## config.mk

```make
export PLATFORM = ihp-sg13g2
export DESIGN_NAME = star_scanner
export DESIGN_NICKNAME = d
export VERILOG_FILES = /design/src/rtl/star_scanner.sv
export SDC_FILE = /design/constraint.sdc
export NUM_CORES = 1
export LEC_CHECK = 0
export ABC_CLOCK_PERIOD_IN_PS = 3700
export BUFFER_PORTS_ARGS = -buffer_cell sg13g2_buf_4
export CAP_MARGIN = 40
export CORE_MARGIN = 24
export CORE_UTILIZATION = 62
export CTS_BUF_LIST = sg13g2_buf_4 sg13g2_buf_8
export CTS_CLUSTER_SIZE = 7
export DETAILED_ROUTE_END_ITERATION = 16
export PLACE_DENSITY_LB_ADDON = 0.15
export SYNTH_ARGS = -nofsm -noshare
export SYNTH_HDL_FRONTEND = slang
export SYNTH_SLANG_ARGS = --single-unit
```

## constraint.sdc

```tcl
create_clock -name clk -period 3.7 [get_ports clk]
set_input_delay 1.11 -clock clk [delete_from_list [all_inputs] [get_ports clk]]
set_output_delay 1.11 -clock clk [all_outputs]
set_load 0.02 [all_outputs]
```

## src/rtl/star_scanner.sv

```systemverilog
// Raster-scans an image ROM for bright pixels and hands each star seed to an external measurement stage.
// Optional STAR_MASK_EN: keep a table of measured extents and skip pixels inside already-recorded stars.
module star_scanner #(
    parameter logic [2:0]  THRESHOLD = 3'd0,
    parameter logic [5:0]  X_RES     = 6'd60,
    parameter logic [5:0]  Y_RES     = 6'd60,
    parameter int unsigned MAX_STARS = 4
) (
    input  logic        clk,
    input  logic        reset,
    input  logic        start,
    output logic [11:0] memAddr,
    input  logic [2:0]  pixVal,
    output logic        starFound,
    output logic [5:0]  xOut,
    output logic [5:0]  yOut,
    input  logic        starDone,
    input  logic [5:0]  starLeft,
    input  logic [5:0]  starRight,
    input  logic [5:0]  starTop,
    input  logic [5:0]  starBottom,
    output logic [2:0]  starCount,
    output logic        scanDone
);
    typedef enum logic [2:0] {IDLE, ISSUE, WAIT, CHECK, FOUND, HOLD, RECORD, DONE} state_t;

    state_t     state, state_next;
    logic [5:0] x, y;
    logic [5:0] step_x, step_y, rec_x, rec_y;
    logic       step_end, rec_end;
    logic       bright, masked, hit, count_full;
    logic [5:0] right_q;

    assign memAddr    = 12'(y) * 12'(X_RES) + 12'(x);
    assign bright     = pixVal > THRESHOLD;
    assign hit        = bright && !masked;
    assign count_full = (starCount + 3'd1) == 3'(MAX_STARS);

    always_comb begin
        step_end = (x == X_RES - 6'd1) && (y == Y_RES - 6'd1);
        if (x == X_RES - 6'd1) begin
            step_x = '0;
            step_y = y + 6'd1;
        end else begin
            step_x = x + 6'd1;
            step_y = y;
        end
    end

`ifdef STAR_MASK_EN
    logic [5:0]           tbl_left   [MAX_STARS];
    logic [5:0]           tbl_right  [MAX_STARS];
    logic [5:0]           tbl_top    [MAX_STARS];
    logic [5:0]           tbl_bottom [MAX_STARS];
    logic [MAX_STARS-1:0] tbl_valid;
    logic [5:0]           left_q, top_q, bottom_q;

    always_comb begin
        masked = 1'b0;
        for (int unsigned i = 0; i < MAX_STARS; i++) begin
            if (tbl_valid[i] && x >= tbl_left[i] && x <= tbl_right[i] &&
                y >= tbl_top[i] && y <= tbl_bottom[i])
                masked = 1'b1;
        end
    end

    // The rest of a recorded star is skipped by the mask, so RECORD is a plain raster step.
    assign rec_x   = step_x;
    assign rec_y   = step_y;
    assign rec_end = step_end;

    always_ff @(posedge clk or posedge reset) begin
        if (reset) begin
            tbl_valid <= '0;
            left_q    <= '0;
            top_q     <= '0;
            bottom_q  <= '0;
        end else begin
            if (state == HOLD && starDone) begin
                left_q   <= starLeft;
                top_q    <= starTop;
                bottom_q <= starBottom;
            end
            if ((state == IDLE || state == DONE) && start) begin
                tbl_valid <= '0;
            end else if (state == RECORD) begin
                for (int unsigned i = 0; i < MAX_STARS; i++)
                    if (3'(i) == starCount) tbl_valid[i] <= 1'b1;
            end
        end
    end

    always_ff @(posedge clk) begin
        if (state == RECORD) begin
            for (int unsigned i = 0; i < MAX_STARS; i++) begin
                if (3'(i) == starCount) begin
                    tbl_left[i]   <= left_q;
                    tbl_right[i]  <= right_q;
                    tbl_top[i]    <= top_q;
                    tbl_bottom[i] <= bottom_q;
                end
            end
        end
    end
`else
    logic unused_extents;
    assign unused_extents = ^{starLeft, starTop, starBottom};
    assign masked = 1'b0;

    // Without a mask, resume just right of the star on the seed row.
    always_comb begin
        if (right_q >= X_RES - 6'd1) begin
            rec_x   = '0;
            rec_y   = y + 6'd1;
            rec_end = (y == Y_RES - 6'd1);
        end else begin
            rec_x   = right_q + 6'd1;
            rec_y   = y;
            rec_end = 1'b0;
        end
    end
`endif

    always_ff @(posedge clk or posedge reset) begin
        if (reset) state <= IDLE;
        else       state <= state_next;
    end

    always_comb begin
        state_next = state;
        starFound  = 1'b0;
        scanDone   = 1'b0;
        case (state)
            IDLE:   if (start) state_next = ISSUE;
            ISSUE:  state_next = WAIT;
            WAIT:   state_next = CHECK;
            CHECK: begin
                if (hit)           state_next = FOUND;
                else if (step_end) state_next = DONE;
                else               state_next = ISSUE;
            end
            FOUND: begin
                starFound  = 1'b1;
                state_next = HOLD;
            end
            HOLD:   if (starDone) state_next = RECORD;
            RECORD: state_next = (count_full || rec_end) ? DONE : ISSUE;
            DONE: begin
                scanDone = 1'b1;
                if (start) state_next = ISSUE;
            end
            default: state_next = IDLE;
        endcase
    end

    always_ff @(posedge clk or posedge reset) begin
        if (reset) begin
            x         <= '0;
            y         <= '0;
            starCount <= '0;
            xOut      <= '0;
            yOut      <= '0;
            right_q   <= '0;
        end else begin
            case (state)
                IDLE, DONE: begin
                    if (start) begin
                        x         <= '0;
                        y         <= '0;
                        starCount <= '0;
                    end
                end
                CHECK: begin
                    if (hit) begin
                        xOut <= x;
                        yOut <= y;
                    end else if (!step_end) begin
                        x <= step_x;
                        y <= step_y;
                    end
                end
                HOLD: if (starDone) right_q <= starRight;
                RECORD: begin
                    starCount <= starCount + 3'd1;
                    if (!rec_end) begin
                        x <= rec_x;
                        y <= rec_y;
                    end
                end
                default: ;
            endcase
        end
    end
endmodule

```

==> results of run 1 <==
[layout by cell type, fill, tap and decap left out, types with 6 or more instances in the layout]
cell      instances
a21oi_1          21
a22oi_1          13
and2_1           11
buf_1            29
buf_4            50
dfrbpq_1         36
inv_1            21
mux2_1           21
nand2_1          28
nand2b_1          6
nand4_1           7
nor2_1           27
nor2b_1          12
nor3_1           14
nor4_1            8
o21ai_1          30
xnor2_1          11
[layout make-up]
type	instances	area [um2]
Inverter	19	107
Clock inverter	4	21.8
Fill cell	361	1860
Timing Repair Buffer	70	806
Multi-Input combinational cell	250	2660
Sequential cell	36	1760
Clock buffer	9	131
[flip-flops by register name (all words and copies together) (netlist names)]
register / cells
right_q: 6
starCount: 3
state: 3
x: 6
xOut: 6
y: 6
yOut: 6
[cells by family after synthesis]
logic type	after synthesis	synth area share (%)
AND/OR/NAND/NOR	140	26.9
AO/OA/AOI/OAI	72	14.7
buffers and inverters	43	9.00
flip-flops	36	36.3
multiplexers	23	8.66
XOR/XNOR	15	4.48
[stage by stage]
stage	std cells	total power [uW]	cell area [um2]	hold WS (ns)	utilization (%)
after floorplan	329	1440	4860	0.289	-
after global placement	375	1640	5330	0.307	72.6
after global routing	388	1970	5490	0.337	74.7
after detailed placement	375	1670	5330	0.314	72.6
after CTS	388	1850	5490	0.326	74.7
final	388	1850	5490	0.320	74.7
[routing by layer]
metal / track usage [%] / vias to the layer above
Metal1: - / 1296
Metal4: 0 / 0
Metal5: 0 / -
Metal3: 10.1 / 74
Metal2: 19.8 / 1166
[power by group through the flow]
stage / Clock (uW) / Combinational, uW / Sequential [uW]
after CTS: 185 / 886 / 783
final: 183 / 884 / 783
after global routing: 201 / 967 / 798
after detailed placement: 0 / 880 / 790
after floorplan: 0 / 660 / 782
after global placement: 0 / 857 / 783
[final timing paths]
kind / endpoint / slack [ns] / depth (start not counted)
max: memAddr[7] / 0.82 / 8
min: xOut[5]$_DFFE_PP0P_ / 0.32 / 1
max reg2reg: x[2]$_DFFE_PP0P_ / 1.66 / 10
min reg2reg: xOut[5]$_DFFE_PP0P_ / 0.32 / 1
max in group asynchronous: xOut[5]$_DFFE_PP0P_ / 2.00 / 4
min in group asynchronous: state[1]$_DFFE_PP0P_ / 1.19 / 2
==> out/qor.yml, run 1 <==
sta:
  slew_headroom_pct: 84.7
  finalHoldViolations: 0
  skew_ns: 0.00429
  finalCritPeriodShare_pct: 77.8
  maxSlewViolCount: 0
  finalSetupViolCount: 0
  drv_fanout: 0
  post-route-min-period_ns: 2.88
  worst_slack_ns: 0.822
  finalSetupTns_ns: 0
  fmax_mhz: 348
  rsz0062_at_grt: "no"
  worst_pin_slew_ns: 0.383
route:
  wl_mm: 9.44
  wl_metal3_mm: 3.84
  wire_per_inst_um: 24.3
  drc: 0
  vias: 2536
  drtAntennaViolNets: 0
  wl_metal4_um: 337
  via_per_inst: 6.54
  top_layer_used: "Metal4"
  first_iter_violations: 213
  wl_metal2_mm: 5.26
  first_pass_iters: 4
clock_network:
  cts_buffers: 9
  cts_root_buf: "buf_4"
  path_clk_slew_ns: 0.04
  cts_resized: 0
  tritoncts: "done"
  clk_path_buf_depth: 2
  clk_latency_ns: 0.22
  htree_levels: 3
  ctsHoldBuffers: 0
  cts_sinks: 36
  post-cts-setup-buffers: 0
synthesis:
  synth_top_area_share_pct: 36.3
  synth_cell_types: 36
  syn-num-nets: 360
  netlist_instances: 329
  synth_top_cell_by_area: "dfrbpq_1"
  synthTopCellsByArea: "dfrbpq_1, mux2_1, o21ai_1, nand2_1, nor2_1"
  synth_seq_cells: 36
  postSynth.topFlopCell: "dfrbpq_1"
  yosysWarnings: 1
  ys_top_cells_by_count: "dfrbpq_1, o21ai_1, nand2_1, nor2_1"
  yosysMostFrequentCell: "dfrbpq_1"
  syn_area_per_cell_um2: 14.8
  syn_area_um2: 4860
  synth-seq-area-share_pct: 36.3
placed_design:
  numPortBuffers: 41
  post-place-ws_ns: 1.10
  dpl.hpwl_mm: 7.43
  place.gp.congestion: 0.477
pwr:
  power_density_nw_per_um2: 337
  clock_power_share_pct: 9.9
  ir_drop_mv: 2.86
  p_int_uw: 1190
  p_sw_uw: 657
  switching_share_pct: 35.5
  pwr-share-seq_pct: 42.4
  p_leak_uw: 0.145
  pwr-share-comb_pct: 47.8
global_routing:
  grt_pass1_vias: 2429
  overflow: 0
  grt_max_degree: 9
  gr-usage-all-layers_pct: 7.19
  antenna_found_initial: 0
  grt_pass1_wl_mm: 15.1
critical_path:
  path_max_fanout: 6
  slowest_delay_ns: 0.30
  cp_top_family: "simple AND/OR/NAND/NOR gates"
  cp.buffers_inverters: 2
  setup.worst_path.start: "y[1]$_DFFE_PP0P_"
  arrival_ns: 1.77
  cp_slowest_cell: "nor4_1"
  endpoint_kind: "output pin"
  crit_path_start_kind: "flip-flop"
  r2r_start: "y[0]$_DFFE_PP0P_"
  required_ns: 2.59
  crit_type: "reg -> out"
  worstPathCellList: "buf_1 -> or3_1 -> o21ai_1 -> nor4_1 -> nor3_1 -> mux2_1 -> nand4_1 -> buf_4"
die:
  num_io_pins: 60
  nWellTaps: 0
  die_w_um: 137
  core_um2: 7340
  rows: 22
  fp.dieH_um: 137
  die_area_um2: 18600
  start_util_pct: 66.2
hold_path:
  worstHoldPathType: "reg -> reg"
  holdCritStartpoint: "xOut[5]$_DFFE_PP0P_"
layout:
  antennaDiodeCount: 0
  syn_to_final_growth_pct: 12.9
  drive_gt1_share_pct: 16.2
  nets: 417
job:
  cap_violations: 0
run_status:
  status: "completed"
(Power assumes the default switching activity.)
==> inputs of run 2 (changes only) <==
--- a/config.mk
+++ b/config.mk
@@ -5,11 +5,12 @@
 export SDC_FILE = /design/constraint.sdc
 export NUM_CORES = 1
 export LEC_CHECK = 0
-export ABC_CLOCK_PERIOD_IN_PS = 3700
+export ABC_AREA = 1
+export ABC_CLOCK_PERIOD_IN_PS = 2400
 export BUFFER_PORTS_ARGS = -buffer_cell sg13g2_buf_4
 export CAP_MARGIN = 40
 export CORE_MARGIN = 24
-export CORE_UTILIZATION = 62
+export CORE_UTILIZATION = 52
 export CTS_BUF_LIST = sg13g2_buf_4 sg13g2_buf_8
 export CTS_CLUSTER_SIZE = 7
 export DETAILED_ROUTE_END_ITERATION = 16
==> constraint.sdc (replaced) <==
create_clock -name clk -period 2.4 [get_ports clk]
set_input_delay 0.72 -clock clk [delete_from_list [all_inputs] [get_ports clk]]
set_output_delay 0.72 -clock clk [all_outputs]
set_load 0.02 [all_outputs]
==> out/qor.yml, run 2 <==
sta:
  finalSetupViolCount: 5
  fmax_mhz: 390
  slew_headroom_pct: 89.6
  worst_pin_slew_ns: 0.261
  drv_fanout: 0
  skew_ns: 0.00484
  rsz0062_at_grt: "yes"
  maxSlewViolCount: 0
  finalSetupTns_ns: -0.754
  post-route-min-period_ns: 2.57
  finalCritPeriodShare_pct: 107
  finalHoldViolations: 0
  worst_slack_ns: -0.165
synthesis:
  netlist_instances: 362
  synth_cell_types: 28
  syn_area_um2: 4570
  yosysMostFrequentCell: "nand2_1"
  syn_area_per_cell_um2: 12.6
  synth_top_cell_by_area: "dfrbpq_1"
  synth_top_area_share_pct: 38.6
  ys_top_cells_by_count: "nand2_1, inv_1, nor2_1, dfrbpq_1, o21ai_1"
  postSynth.topFlopCell: "dfrbpq_1"
  yosysWarnings: 1
  synthTopCellsByArea: "dfrbpq_1, nand2_1, o21ai_1, inv_1, nor2_1"
  synth-seq-area-share_pct: 38.6
  syn-num-nets: 393
  synth_seq_cells: 36
pwr:
  power_uw: 3040
  ir_drop_mv: 5.54
  p_leak_uw: 0.208
  power_density_nw_per_um2: 530
global_routing:
  antenna_found_initial: 0
  gr-usage-all-layers_pct: 6.07
  grt_max_degree: 9
  grt_pass1_vias: 2408
  grt_pass1_wl_mm: 13.7
  overflow: 0
critical_path:
  path_max_fanout: 5
  crit_path_start_kind: "flip-flop"
  arrival_ns: 1.85
  endpoint_kind: "output pin"
  crit_type: "reg -> out"
  required_ns: 1.68
die:
  nWellTaps: 0
  die_w_um: 142
  rows: 24
  num_io_pins: 60
  fp.dieH_um: 142
  die_area_um2: 20100
  start_util_pct: 53.8
  core_um2: 8490
placed_design:
  numPortBuffers: 41
  dpl.hpwl_mm: 6.77
  place.gp.congestion: 0.511
  post-place-ws_ns: -0.0295
route:
  wl_mm: 8.92
  first_iter_violations: 178
  first_pass_iters: 4
  wire_per_inst_um: 19.1
  vias: 2552
  drc: 0
  via_per_inst: 5.48
  drtAntennaViolNets: 0
layout:
  layout_common_cells: "nand2_1, inv_1, buf_1"
  nets: 495
  multiInputGateArea_um2: 2480
  final_common_cell: "nand2_1"
  ff_latch_area_um2: 1770
  syn_to_final_growth_pct: 25.6
  fillCellCount: 440
  antennaDiodeCount: 0
  drive_gt1_share_pct: 21.9
hold_path:
  worstHoldPathType: "reg -> reg"
run_status:
  violations: "setup timing"
  status: "finished, violations left"
clock_network:
  tritoncts: "done"
  path_clk_slew_ns: 0.04
  htree_levels: 3
  cts_root_buf: "buf_4"
  clk_path_buf_depth: 2
  cts_buffers: 9
  cts_sinks: 36
  clk_latency_ns: 0.22
  ctsHoldBuffers: 0
job:
  cap_violations: 0
-- run 2: cell count changes after synthesis, sizes merged, moves of 11 or more --
| cell | change |
|---|---|
| buf | -17 |
| inv | +36 |
| mux2 | -22 |
| nand2 | +55 |
| nand3 | +18 |
| nor4 | -11 |
-- run 2: final timing paths --
kind / startpoint / to / slack (ns) / depth (start not counted)
worst max-delay path: y[1]$_DFFE_PP0P_ / memAddr[11] / -0.17 / 15
worst min-delay path: xOut[3]$_DFFE_PP0P_ / xOut[3]$_DFFE_PP0P_ / 0.29 / 2
worst max register to register: state[1]$_DFFE_PP0P_ / y[5]$_DFFE_PP0P_ / 0.76 / 12
max in group asynchronous: reset / yOut[2]$_DFFE_PP0P_ / 1.13 / 4
min in group asynchronous: reset / right_q[2]$_DFFE_PP0P_ / 0.77 / 2
worst min register to register: xOut[3]$_DFFE_PP0P_ / xOut[3]$_DFFE_PP0P_ / 0.29 / 2
-- run 2: what timing repair did --
action | 4_1_cts | 5_1_grt
pin swaps | 15 | 21
gates resized for setup | 17 | 16
setup buffers | 19 | 14
setup endpoints to repair | 5 | 6
-- run 2: cells by family after synthesis --
| group | after synthesis | synth area share [%] |
|---|---|---|
| simple gates | 180 | 32.8 |
| xor+xnor | 20 | 6.35 |
| compound gates | 63 | 12.9 |
| mux | 1 | 0.397 |
| buf+inv | 62 | 8.97 |
| flops | 36 | 38.6 |
-- run 2: layout make-up --
type | instances | share of cell area (%)
clock buffer | 9 | 2.27
timing repair buffer | 98 | 18.0
multi-input combinational | 264 | 43.1
inverter | 55 | 5.34
clock inverter | 4 | 0.379
sequential | 36 | 30.9
-- run 2: metal layers --
metal | share of wire [%] | track usage [%] | wire [um]
Metal2 | 52 | 15.3 | 4620
Metal4 | 5.0 | 0.257 | 446
Metal5 | 0 | 0 | 0
Metal3 | 43 | 9.38 | 3850
-- run 2: power breakdown --
group / switching, uW / internal (uW) / total [uW]
Clock: 134 / 142 / 276
Sequential: 110 / 1130 / 1240
Combinational: 862 / 663 / 1530
Total: 1110 / 1940 / 3040
-- run 2: critical path, cell delays in order (launching register included) --
cell      delay [ns]
dfrbpq_2        0.22
buf_2           0.09
nand2_2         0.06
nand3_1         0.06
nand3_1         0.17
nand3_1         0.13
buf_1           0.09
nand3_1         0.13
a21oi_2         0.10
nor2_2          0.06
nand2b_1        0.10
nand2_2         0.04
xnor2_1         0.11
nand2b_1        0.08
o21ai_1         0.05
buf_4           0.13
-- run 2: per-stage QoR --
| step | utilization (%) | instance area, um2 | std cells | hold slack, ns |
|---|---|---|---|---|
| after CTS | 65.8 | 5580 | 452 | 0.296 |
| after detailed placement | 61.6 | 5230 | 420 | 0.284 |
| after global routing | 67.6 | 5740 | 466 | 0.308 |
| final | 67.6 | 5740 | 466 | 0.293 |
| after floorplan | - | 4570 | 362 | 0.279 |
| after global placement | 61.6 | 5230 | 420 | 0.281 |
==> inputs of run 3 (changes only) <==
--- a/config.mk
+++ b/config.mk
@@ -14,7 +14,8 @@
 export CTS_BUF_LIST = sg13g2_buf_4 sg13g2_buf_8
 export CTS_CLUSTER_SIZE = 7
 export DETAILED_ROUTE_END_ITERATION = 16
-export PLACE_DENSITY_LB_ADDON = 0.15
+export PLACE_DENSITY = 0.8
 export SYNTH_ARGS = -nofsm -noshare
 export SYNTH_HDL_FRONTEND = slang
 export SYNTH_SLANG_ARGS = --single-unit
+export TNS_END_PERCENT = 20
==> out/qor.yml, run 3 (same netlist as run 2, synthesis figures left out) <==
run_status:
  status: "finished, violations left"
  violations: "setup timing"
die:
  die_w_um: 142
  num_io_pins: 60
  rows: 24
  fp.dieH_um: 142
  die_area_um2: 20100
  core_um2: 8490
  nWellTaps: 0
  start_util_pct: 53.8
route:
  wire_per_inst_um: 19.1
  first_iter_violations: 149
  vias: 2460
  drtAntennaViolNets: 0
  via_per_inst: 5.49
  drc: 0
  first_pass_iters: 4
  wl_mm: 8.55
global_routing:
  grt_pass1_wl_mm: 14.2
  gr-usage-all-layers_pct: 6.13
  antenna_found_initial: 0
  grt_max_degree: 9
  overflow: 0
  grt_pass1_vias: 2396
placed_design:
  dpl.hpwl_mm: 6.84
  dp_cells: 417
  numPortBuffers: 41
  place.gp.congestion: 0.514
clock_network:
  cts_buffers: 9
  ctsHoldBuffers: 0
  tritoncts: "done"
  cts_sinks: 36
  path_clk_slew_ns: 0.04
  clk_latency_ns: 0.22
  htree_levels: 3
  cts_root_buf: "buf_4"
  clk_path_buf_depth: 2
sta:
  finalSetupViolCount: 5
  worst_slack_ns: -0.126
  post-route-min-period_ns: 2.53
  finalCritPeriodShare_pct: 105
  timing.hold.ws_ns: 0.293
  rsz0062_at_grt: "yes"
  slew_headroom_pct: 88.6
  drv_fanout: 0
  finalHoldViolations: 0
  skew_ns: 0.00526
  fmax_mhz: 396
  worst_pin_slew_ns: 0.286
  finalSetupTns_ns: -0.435
  maxSlewViolCount: 0
critical_path:
  r2r-end: "y[5]$_DFFE_PP0P_"
  r2r_start: "state[1]$_DFFE_PP0P_"
  ff2ff_path_depth: 12
  reg2reg_slack_ns: 0.72
  crit_type: "reg -> out"
  crit_path_start_kind: "flip-flop"
  path_max_fanout: 6
  required_ns: 1.68
  setup.worst_path.start: "y[2]$_DFFE_PP0P_"
  endpoint_kind: "output pin"
  arrival_ns: 1.81
pwr:
  p_leak_uw: 0.217
  power_density_nw_per_um2: 533
  ir_drop_mv: 5.61
layout:
  finalCoreUtilization_pct: 65.7
  stdcell_count: 448
  antennaDiodeCount: 0
  drive_gt1_share_pct: 21.2
  nets: 477
  final_common_cell: "nand2_1"
  layout_common_cells: "nand2_1, inv_1, buf_4"
  syn_to_final_growth_pct: 22.1
hold_path:
  holdCritStartpoint: "xOut[1]$_DFFE_PP0P_"
  whs_endpoint: "xOut[1]$_DFFE_PP0P_"
  worstHoldPathType: "reg -> reg"
  hold_path_depth: 2
job:
  cap_violations: 0
-- run 3: layout make-up --
class	instances	area, um2
fillers	453	2910
repair buffers	80	893
flip-flops and latches	36	1770
multi-input cells	264	2450
inverters	55	308
clock inverters	4	21.8
clock buffers	9	131
-- run 3: how the worst max path moves through the flow --
stage	end	slack, ns	cells past startpoint
after floorplan	memAddr[10]	0.24	13
after global placement	memAddr[9]	0.09	16
after detailed placement	memAddr[9]	0.04	16
after CTS	memAddr[11]	-0.08	14
after global routing	memAddr[9]	-0.29	16
final	memAddr[9]	-0.13	14
-- run 3: timing repair --
item / CTS / global route
hold endpoints to repair: 0 / 0
resized for setup: 18 / 9
setup buffers: 14 / 4
setup endpoints to repair: 5 / 6
cloned: 0 / 0
pin swaps: 13 / 10
-- run 3: worst max-delay path: stages (launching register included) --
cell	delay (ns)
dfrbpq_2	0.23
xnor2_1	0.18
xnor2_1	0.15
nand2_2	0.08
nand2_2	0.04
nand2_2	0.05
nand2_2	0.05
xnor2_1	0.16
buf_2	0.13
nand4_1	0.14
nand2_1	0.09
nand3_1	0.08
nand2_1	0.05
nand2_2	0.06
buf_8	0.09
-- run 3: where the power goes --
group | internal, uW | switching (uW)
logic | 623 | 826
registers | 1130 | 115
clock network | 142 | 136
-- run 3: layer usage --
metal	up-vias	GRT usage, %	routed length (um)
Metal3	48	9.49	3720
Metal2	1049	15.6	4590
Metal1	1363	-	-
Metal5	-	0	0
Metal4	0	0.140	237
-- run 3: stage by stage --
step                      worst slack [ns]  power (uW)  area (um2)
final                               -0.126        2970        5580
after global placement              0.0918        2560        5210
after global routing                -0.291        3190        5580
after floorplan                      0.243        2110        4570
after CTS                          -0.0764        2950        5530
after detailed placement            0.0366        2600        5210
